**src/rtl/issue_pkg.sv**
```systemverilog
//------------------------------------------------------------------------------
// Module : issue_pkg
// Brief  : Shared issue-queue types (queue select, write request, dispatch FSM).
// Rev    : 1.0 - initial release
//------------------------------------------------------------------------------
`default_nettype none

package issue_pkg;

  localparam int NUM_IQ = 3;
  localparam int ROB_W  = 6;
  localparam int UOP_W  = 16;

  typedef logic [1:0] iq_sel_t;

  localparam iq_sel_t IQ_ALU  = 2'd0;
  localparam iq_sel_t IQ_BR   = 2'd1;
  localparam iq_sel_t IQ_MEM  = 2'd2;
  localparam iq_sel_t IQ_NONE = 2'd3;

  typedef struct packed {
    logic             valid;
    logic [ROB_W-1:0] rob_id;
    logic [UOP_W-1:0] uop;
  } write_req_t;

  typedef enum logic [0:0] {
    ST_EMPTY = 1'b0,
    ST_HELD  = 1'b1
  } disp_state_t;

endpackage

`default_nettype wire

```
**src/rtl/dispatch_ctrl.sv**
```systemverilog
//------------------------------------------------------------------------------
// Module : dispatch_ctrl
// Brief  : Single-entry dispatch buffer issuing a whole group to the issue
//          queues all-or-nothing, with dispatch and stall counters.
// Rev    : 1.0 - initial release
//------------------------------------------------------------------------------
`default_nettype none

module dispatch_ctrl
  import issue_pkg::*;
#(
  parameter int FETCH_WIDTH = 4,
  parameter int NQ          = NUM_IQ
) (
  input  logic                                  clk,
  input  logic                                  reset,
  input  logic                                  flush,
  input  logic                                  in_valid,
  output logic                                  in_ready,
  input  write_req_t [FETCH_WIDTH-1:0]          in_group,
  input  iq_sel_t    [FETCH_WIDTH-1:0]          in_qsel,
  input  logic       [NQ-1:0]                   iq_full,
  output logic       [NQ-1:0]                   iq_wen,
  output write_req_t [NQ-1:0][FETCH_WIDTH-1:0]  iq_write,
  output logic       [31:0]                     stat_disp,
  output logic       [31:0]                     stat_stall
);

  function automatic logic [31:0] popcount(input logic [FETCH_WIDTH-1:0] v);
    logic [31:0] n;
    n = '0;
    for (int i = 0; i < FETCH_WIDTH; i++) n = n + 32'(v[i]);
    return n;
  endfunction

  disp_state_t                    r_state;
  disp_state_t                    w_state_nxt;
  write_req_t [FETCH_WIDTH-1:0]   r_buf_group;
  iq_sel_t    [FETCH_WIDTH-1:0]   r_buf_qsel;
  logic       [31:0]              r_stat_disp;
  logic       [31:0]              r_stat_stall;

  logic                           w_buf_valid;
  logic       [NQ-1:0]            w_need;
  logic       [FETCH_WIDTH-1:0]   w_slot_wr;
  logic                           w_fire;
  logic                           w_accept;

  assign w_buf_valid = (r_state == ST_HELD);

  // Queue writes come only from the buffer registers; qsel values beyond the
  // last queue match no queue, so those slots are silently dropped.
  always_comb begin
    w_need    = '0;
    w_slot_wr = '0;
    for (int q = 0; q < NQ; q++) begin
      for (int i = 0; i < FETCH_WIDTH; i++) begin
        iq_write[q][i]       = r_buf_group[i];
        iq_write[q][i].valid = w_buf_valid & r_buf_group[i].valid &
                               (r_buf_qsel[i] == iq_sel_t'(q));
        w_need[q]    = w_need[q] | iq_write[q][i].valid;
        w_slot_wr[i] = w_slot_wr[i] | iq_write[q][i].valid;
      end
    end
  end

  assign w_fire   = w_buf_valid & ~flush & ~(|(w_need & iq_full));
  assign iq_wen   = {NQ{w_fire}} & w_need;
  assign in_ready = ~flush & (~w_buf_valid | w_fire);
  assign w_accept = in_valid & in_ready;

  always_comb begin
    w_state_nxt = r_state;
    if (flush)         w_state_nxt = ST_EMPTY;
    else if (w_accept) w_state_nxt = ST_HELD;
    else if (w_fire)   w_state_nxt = ST_EMPTY;
  end

  always_ff @(posedge clk or posedge reset) begin
    if (reset) begin
      r_state      <= ST_EMPTY;
      r_stat_disp  <= '0;
      r_stat_stall <= '0;
    end else begin
      r_state <= w_state_nxt;
      if (w_fire)
        r_stat_disp <= r_stat_disp + popcount(w_slot_wr);
      if (w_buf_valid & ~flush & ~w_fire)
        r_stat_stall <= r_stat_stall + 32'd1;
    end
  end

  // Payload is qualified by r_state, so it needs no reset.
  always_ff @(posedge clk) begin
    if (w_accept) begin
      r_buf_group <= in_group;
      r_buf_qsel  <= in_qsel;
    end
  end

  assign stat_disp  = r_stat_disp;
  assign stat_stall = r_stat_stall;

endmodule

`default_nettype wire

```
**config.mk**
```make
export PLATFORM = ihp-sg13g2
export DESIGN_NAME = dispatch_ctrl
export DESIGN_NICKNAME = d
export VERILOG_FILES = /design/src/rtl/issue_pkg.sv /design/src/rtl/dispatch_ctrl.sv
export SDC_FILE = /design/constraint.sdc
export NUM_CORES = 1
export LEC_CHECK = 0
export ABC_AREA = 1
export BUFFER_PORTS_ARGS = -buffer_cell sg13g2_buf_1
export CAP_MARGIN = 20
export CORE_UTILIZATION = 51
export DETAILED_ROUTE_END_ITERATION = 12
export PLACE_DENSITY = 0.91
export SYNTH_ARGS = -nofsm -noshare
export SYNTH_HDL_FRONTEND = slang
export SYNTH_SLANG_ARGS = --single-unit
```
**constraint.sdc**
```tcl
create_clock -name clk -period 5.3 [get_ports clk]
set_input_delay 0.265 -clock clk [delete_from_list [all_inputs] [get_ports clk]]
set_output_delay 0.265 -clock clk [all_outputs]
set_load 0.05 [all_outputs]
```
**ihp-sg13g2_excerpts/config.mk**
```make
# Excerpt of ihp-sg13g2/config.mk
# The design's config.mk overrides what is set with ?=.
export DONT_USE_CELLS += \
sg13g2_lgcp_1 \
sg13g2_sighold \
sg13g2_slgcp_1 \
sg13g2_dfrbp_2
export IO_PLACER_V ?= Metal2
export IO_PLACER_H ?= Metal3
export MIN_ROUTING_LAYER    ?= Metal2
export MAX_ROUTING_LAYER    ?= Metal5
```
**ihp-sg13g2_excerpts/tech.lef**
```lef
# Excerpt of ihp-sg13g2/lef/sg13g2_tech.lef
LAYER Metal2
  TYPE ROUTING ;
  DIRECTION VERTICAL ;
  PITCH 0.48 ;
  WIDTH 0.20 ;
END Metal2
LAYER Metal3
  TYPE ROUTING ;
  DIRECTION HORIZONTAL ;
  PITCH 0.42 ;
  WIDTH 0.20 ;
END Metal3
LAYER Metal4
  TYPE ROUTING ;
  DIRECTION VERTICAL ;
  PITCH 0.48 ;
  WIDTH 0.20 ;
END Metal4
LAYER Metal5
  TYPE ROUTING ;
  DIRECTION HORIZONTAL ;
  PITCH 0.42 ;
  WIDTH 0.20 ;
END Metal5
# Excerpt of ihp-sg13g2/lef/sg13g2_stdcell.lef
SITE CoreSite
  CLASS CORE ;
  SIZE 0.48 BY 3.78 ;
END CoreSite
```
**ihp-sg13g2_excerpts/setRC.tcl**
```tcl
# Excerpt of ihp-sg13g2/setRC.tcl
# Resistance in kohm and capacitance in pF, per um of wire. Final timing uses extracted values instead.
set_layer_rc -layer Metal2 -resistance 2.53519E-03 -capacitance 1.69121E-04
set_layer_rc -layer Metal3 -resistance 1.54329E-03 -capacitance 1.82832E-04
set_layer_rc -layer Metal4 -resistance 6.31424E-04 -capacitance 1.66454E-04
set_layer_rc -layer Metal5 -resistance 6.84051E-04 -capacitance 8.57431E-05
set_wire_rc -signal -resistance 2.07259E-03 -capacitance 1.73072E-04
set_wire_rc -clock -resistance 2.48603E-03 -capacitance 1.44812E-04
```
**ihp-sg13g2_excerpts/cells.lib**
```liberty
/* An excerpt, not the whole library; the values are those that the flow read. Cells: for some kinds
   of gate, the type with the most instances after synthesis. Some cells of the worst setup path
   after synthesis are included. Delay tables are given for some arcs of that path, cut to the rows
   and columns near its slews and loads. Of an arc's conditions, only those that set its delay on
   the path are kept. Everything else is left out. */
/* ihp-sg13g2/lib/sg13g2_stdcell_typ_1p20V_25C.lib */
library (sg13g2_stdcell_typ_1p20V_25C) {
  delay_model : table_lookup;
  capacitive_load_unit (1,pf);
  leakage_power_unit : "1pW";
  time_unit : "1ns";
  voltage_unit : "1V";
  nom_temperature : 25;
  nom_voltage : 1.2;
  operating_conditions (sg13g2_stdcell_typ_1p20V_25C) {
    process : 1;
    temperature : 25;
    voltage : 1.2;
  }
  lu_table_template (TIMING_DELAY_7x7ds1) {
    variable_1 : input_net_transition;
    variable_2 : total_output_net_capacitance;
  }
  cell (sg13g2_buf_1) {
    area : 7.2576;
    cell_leakage_power : 110.317;
    pin (X) {
      direction : "output";
      function : "A";
    }
    pin (A) {
      direction : "input";
      capacitance : 0.00226339;
    }
  }
  cell (sg13g2_buf_4) {
    area : 14.5152;
    pin (X) {
      direction : "output";
      function : "A";
      timing () {
        related_pin : "A";
        timing_sense : positive_unate;
        timing_type : combinational;
        cell_rise (TIMING_DELAY_7x7ds1) {
          index_1 ("0.0186, 0.0966, 0.174");
          index_2 ("0.001, 0.0936");
          values ( \
            "0.0708627, 0.146472", \
            "0.112562, 0.189354", \
            "0.142069, 0.221334" \
          );
        }
      }
    }
    pin (A) {
      direction : "input";
      capacitance : 0.00370215;
    }
  }
  cell (sg13g2_dfrbpq_1) {
    area : 48.9888;
    cell_leakage_power : 510.516;
    pin (Q) {
      direction : "output";
      function : "IQ";
      timing () {
        related_pin : "CLK";
        timing_sense : non_unate;
        timing_type : rising_edge;
        cell_rise (TIMING_DELAY_7x7ds1) {
          index_1 ("0.0186, 0.0966, 0.174");
          index_2 ("0.0234, 0.039");
          values ( \
            "0.221556, 0.264872", \
            "0.259702, 0.303134", \
            "0.28525, 0.328671" \
          );
        }
      }
    }
    pin (CLK) {
      direction : "input";
      capacitance : 0.00276968;
    }
    pin (D) {
      direction : "input";
      capacitance : 0.00141962;
    }
    pin (RESET_B) {
      direction : "input";
      capacitance : 0.00508666;
    }
    ff (IQ,IQN) {
      clear : "RESET_B'";
      clocked_on : "CLK";
      next_state : "D";
    }
  }
  cell (sg13g2_inv_1) {
    area : 5.4432;
    cell_leakage_power : 63.0032;
    pin (Y) {
      direction : "output";
      function : "!(A)";
    }
    pin (A) {
      direction : "input";
      capacitance : 0.00286745;
    }
  }
  cell (sg13g2_mux2_1) {
    area : 18.144;
    cell_leakage_power : 246.339;
    pin (X) {
      direction : "output";
      function : "(!S*A0)+(S*A1)";
    }
    pin (A0) {
      direction : "input";
      capacitance : 0.00278055;
    }
    pin (A1) {
      direction : "input";
      capacitance : 0.00288461;
    }
    pin (S) {
      direction : "input";
      capacitance : 0.00505031;
    }
  }
  cell (sg13g2_nand2_1) {
    area : 7.2576;
    pin (Y) {
      direction : "output";
      function : "!(A*B)";
      timing () {
        related_pin : "A";
        timing_sense : negative_unate;
        timing_type : combinational;
        cell_rise (TIMING_DELAY_7x7ds1) {
          index_1 ("0.0966, 0.174, 0.3294");
          index_2 ("0.001, 0.0234");
          values ( \
            "0.0437056, 0.129513", \
            "0.0541793, 0.163308", \
            "0.0673349, 0.215685" \
          );
        }
      }
    }
    pin (A) {
      direction : "input";
      capacitance : 0.00288593;
    }
    pin (B) {
      direction : "input";
      capacitance : 0.00297812;
    }
  }
  cell (sg13g2_nor3_1) {
    area : 9.072;
    pin (Y) {
      direction : "output";
      function : "!(A+B+C)";
      timing () {
        related_pin : "C";
        timing_sense : negative_unate;
        timing_type : combinational;
        cell_rise (TIMING_DELAY_7x7ds1) {
          index_1 ("0.0186, 0.0966");
          index_2 ("0.0234, 0.039, 0.0648");
          values ( \
            "0.255903, 0.392517, 0.618077", \
            "0.28532, 0.42247, 0.648649" \
          );
        }
      }
    }
    pin (A) {
      direction : "input";
      capacitance : 0.00301098;
    }
    pin (B) {
      direction : "input";
      capacitance : 0.00302226;
    }
    pin (C) {
      direction : "input";
      capacitance : 0.00289876;
    }
  }
  cell (sg13g2_o21ai_1) {
    area : 9.072;
    pin (Y) {
      direction : "output";
      function : "!((A1+A2)*B1)";
      timing () {
        related_pin : "B1";
        timing_sense : negative_unate;
        timing_type : combinational;
        when : "(!A1 * A2)";
        cell_fall (TIMING_DELAY_7x7ds1) {
          index_1 ("0.0186, 0.0966");
          index_2 ("0.039, 0.0648");
          values ( \
            "0.189685, 0.295857", \
            "0.230136, 0.336448" \
          );
        }
      }
    }
    pin (A1) {
      direction : "input";
      capacitance : 0.00337155;
    }
    pin (A2) {
      direction : "input";
      capacitance : 0.0033406;
    }
    pin (B1) {
      direction : "input";
      capacitance : 0.00320963;
    }
  }
}
```
Cells and area after synthesis, for the excerpt's cell types:

Cells by type
* buf_1: count 277, area of all instances 2010.4 µm²
* dfrbpq_1: count 165, area of all instances 8083.2 µm²
* mux2_1: count 95, area of all instances 1723.7 µm²
* inv_1: count 50, area of all instances 272.2 µm²
* nand2_1: count 41, area of all instances 297.6 µm²
* nor3_1: count 15, area of all instances 136.1 µm²
* o21ai_1: count 6, area of all instances 54.4 µm²
* buf_4: count 1, area of all instances 14.5 µm²
* other types (22): count 172, area of all instances 1885.2 µm²
* all cells: count 822, area of all instances 14477.1 µm²

Slew, load and delay along the worst setup path after synthesis:

OpenSTA, ideal clock, no wires.

* kind: register to register
* clock arrival at the launching flip-flop: 0.0000 ns

Arcs
* dfrbpq_1: pins CLK to Q, edge in and out rise to rise, slew at the input 0.0000 ns, load capacitance 0.0257 pF, cell delay 0.2190 ns, output arrival 0.2190 ns
* nand2_1: pins A to Y, edge in and out rise to fall, slew at the input 0.1125 ns, load capacitance 0.0113 pF, cell delay 0.1094 ns, output arrival 0.3283 ns
* nor3_1: pins C to Y, edge in and out fall to rise, slew at the input 0.0887 ns, load capacitance 0.0530 pF, cell delay 0.5420 ns, output arrival 0.8703 ns
* nor4_1: pins C to Y, edge in and out rise to fall, slew at the input 0.6799 ns, load capacitance 0.0053 pF, cell delay 0.1636 ns, output arrival 1.0339 ns
* nand2b_1: pins A_N to Y, edge in and out fall to fall, slew at the input 0.1437 ns, load capacitance 0.0029 pF, cell delay 0.1151 ns, output arrival 1.1490 ns
* nand2_1: pins B to Y, edge in and out fall to rise, slew at the input 0.0361 ns, load capacitance 0.0024 pF, cell delay 0.0363 ns, output arrival 1.1853 ns
* or2_1: pins B to X, edge in and out rise to rise, slew at the input 0.0266 ns, load capacitance 0.0039 pF, cell delay 0.0641 ns, output arrival 1.2494 ns
* buf_4: pins A to X, edge in and out rise to rise, slew at the input 0.0270 ns, load capacitance 0.0328 pF, cell delay 0.1013 ns, output arrival 1.3507 ns
* o21ai_1: pins B1 to Y, edge in and out rise to fall, slew at the input 0.0495 ns, load capacitance 0.0528 pF, cell delay 0.2627 ns, output arrival 1.6134 ns
* nand2_1: pins A to Y, edge in and out fall to rise, slew at the input 0.3171 ns, load capacitance 0.0023 pF, cell delay 0.0747 ns, output arrival 1.6881 ns
* buf_1: pins A to X, edge in and out rise to rise, slew at the input 0.0680 ns, load capacitance 0.0164 pF, cell delay 0.1162 ns, output arrival 1.8043 ns
* buf_2: pins A to X, edge in and out rise to rise, slew at the input 0.0768 ns, load capacitance 0.0398 pF, cell delay 0.1440 ns, output arrival 1.9484 ns
* buf_1: pins A to X, edge in and out rise to rise, slew at the input 0.0910 ns, load capacitance 0.0510 pF, cell delay 0.2238 ns, output arrival 2.1721 ns
* mux2_1: pins S to X, edge in and out rise to fall, slew at the input 0.2150 ns, load capacitance 0.0014 pF, cell delay 0.2026 ns, output arrival 2.3747 ns

* data arrival time: 2.3747 ns
* data required time: 5.1781 ns
* path slack: 2.8034 ns

==> qor.yml <==
yosysWarnings: 1
setup_violations: 0
postPlaceCellArea_sq_um: 16600
grt_usage_pct: 11.0
final_common_cell: "buf_1"
synthTopCellsByArea: "dfrbpq_1, buf_1, mux2_1, xnor2_1, nand2_1"
core_sq_um: 27900
fp.dieH_um: 203
finalInstanceArea_sq_um: 18200
crit_path_end_kind: "flip-flop"
place.gp.congestion: 0.618
ys_types: 30
fmax_ghz: 0.424
drv_fanout: 1
n_antenna_cell: 0
clk_latency_ps: 370
synth.cell_area_sq_um: 14500
num_vias: 5961
fin_tns_setup_ps: 0
dp_hpwl_mm: 29.2
synth_flop_cell: "dfrbpq_1"
grt_pass1_wl_mm: 50.7
fin_nets: 1278
drt-total-wl_mm: 34.8
clock_skew_ps: 7.14
cp-start-kind: "flip-flop"
ir_drop_mv: 6.17
p_leak_nw: 743
fill_cells: 1305
seqCellArea_sq_um: 8080
synth_top_area_share_pct: 55.8
path_clk_slew_ps: 30
ys_seq_elements: 165
drive_above_1_share_pct: 6.05
port_buffers: 450
tightestPinTransition_ps: 287
pin_count: 451
rows: 44
period_needed_ps: 2360
hold_depth: 3
start_util_pct: 51.8
dieArea_sq_um: 41400
worstSetupPathType: "flip-flop to flip-flop"
grt_pass1_vias: 6243
dp.cells: 1120
syn_to_final_growth_pct: 25.5
multi_input_area_sq_um: 4060
hold_buffers: 0
crit_fanout: 8
ff2ff_path_depth: 13
cap_violations: 0
taps: 0
violations: "max-fanout violations"
cts_tree: "built"
viasPerCell: 5.08
antenna_left: 0
min_path_type: "primary input to flip-flop"
clockRootBuffer: "buf_8"
status: "finished with violations"
cts.repair.resized: 0
wl_per_cell_um: 29.6
fp.dieW_um: 203
synthCells: 822
syn_avg_cell_area_sq_um: 17.6
htree_levels: 5
rsz0062_at_grt: "no"
slowest_delay_ps: 270
cp_common_cell: "buf_1"
period_share_pct: 44.5
slew_violations: 0
yosysSeqAreaShare_pct: 55.8
crit_required_ps: 5540
layout_common_cells: "buf_1, dfrbpq_1, tiehi"
cp_cell_sequence: "nand2_1 -> nor3_1 -> nor4_1 -> nand2b_1 -> nand2_1 -> or2_1 -> buf_1 -> o21ai_1 -> nand2_1 -> buf_1 -> buf_1 -> buf_1 -> mux2_1"
grt_antenna_before_repair: 0
synth_area_leader_cell: "dfrbpq_1"
relSlewSlack_pct: 88.6
finalHoldViolations: 0
cp_slowest_cell: "buf_1"
cts.path.max_buffers: 3
detail_route.first_pass.iterations: 4
gr-total-overflow: 0
cts_setup_buffers: 0
final_cells: 1174
arrival_ps: 2600
cts_made_buffers: 49
grt_max_degree: 17
cts.sink_count: 165
post-route-drc-count: 0
drt-initial-drc-count: 309
p_per_area_nw_per_um2: 337
[report_power, final]
part | internal (mW) | switching [mW]
combinational | 0.509 | 1.93
clock | 0.897 | 0.404
sequential | 2.15 | 0.226
[synthesized netlist by cell type, types with 3 or more instances]
cell type	count
nand2_2	5
nand2b_1	3
xor2_1	12
nand4_1	4
dfrbpq_1	165
nor2_1	27
inv_2	3
inv_1	50
xnor2_1	38
and3_1	3
buf_1	277
nor2b_1	12
a21oi_1	20
mux2_1	95
nor2_2	3
nor3_1	15
nor3_2	7
nand2_1	41
nand3_1	23
o21ai_1	6
[metal layers]
| metal | vias to the layer above | track usage (%) | wire [um] |
|---|---|---|---|
| Metal1 | 3121 | - | - |
| Metal2 | 2735 | 27.8 | 18700 |
| Metal3 | 105 | 16.9 | 15300 |
| Metal4 | 0 | 0.495 | 792 |
| Metal5 | - | 0 | 0 |
[stage by stage]
step	worst slack, ps	hold WS, ps	total power [mW]	util (%)
after detailed placement	2960	282	4.84	59.5
after global placement	3100	278	4.79	59.5
final	2940	81.0	6.12	65.0
after global routing	2730	53.9	6.32	65.0
after floorplan	2800	299	4.50	-
after CTS	2970	61.9	6.15	65.0
[final timing paths]
path	from	to	slack [ps]
setup / recovery	r_state	iq_write[50]	2940
hold / removal	in_qsel[1]	r_buf_qsel[1]	80
setup reg to reg	r_state	iq_write[50]	2940
hold reg to reg	stat_stall[15]	stat_stall[15]	290
max in group asynchronous	reset	stat_disp[3]	4370
min in group asynchronous	reset	stat_stall[20]	230
[cell families (layout without fill, tap and decap cells)]
family	after synthesis	after routing	share of synthesized area (%)
AOI/OAI and AO/OA	26	26	1.63
xor gates and xnor gates	50	50	5.01
buffers and inverters	332	585	16.1
DFF	165	165	55.8
muxes	95	95	11.9
other	1	100	0.0501
and+or+nand+nor	153	153	9.49
[critical path, delay by kind of cell, from the launching register on]
family                 cells  cell delay [ps]
multiplexers               1              230
AO/OA/AOI/OAI              1              100
flip-flops                 1              250
AND/OR/NAND/NOR            7              780
buffers and inverters      4              880
[sequential cells by signal, summed over array words and instances (netlist names)]
name	cells
iq_write	88
r_buf_group	4
r_buf_qsel	8
r_state	1
stat_disp	32
stat_stall	32
[layout make-up]
cell class	count	share of cell area (%)
clock inverters	5	0.150
tie cells	100	4.00
repair buffers	478	19.1
inverters	53	1.62
multi-input cells	324	22.3
clock buffers	49	8.28
flip-flops and latches	165	44.5
No activity file was read; power rests on OpenSTA's default activity.
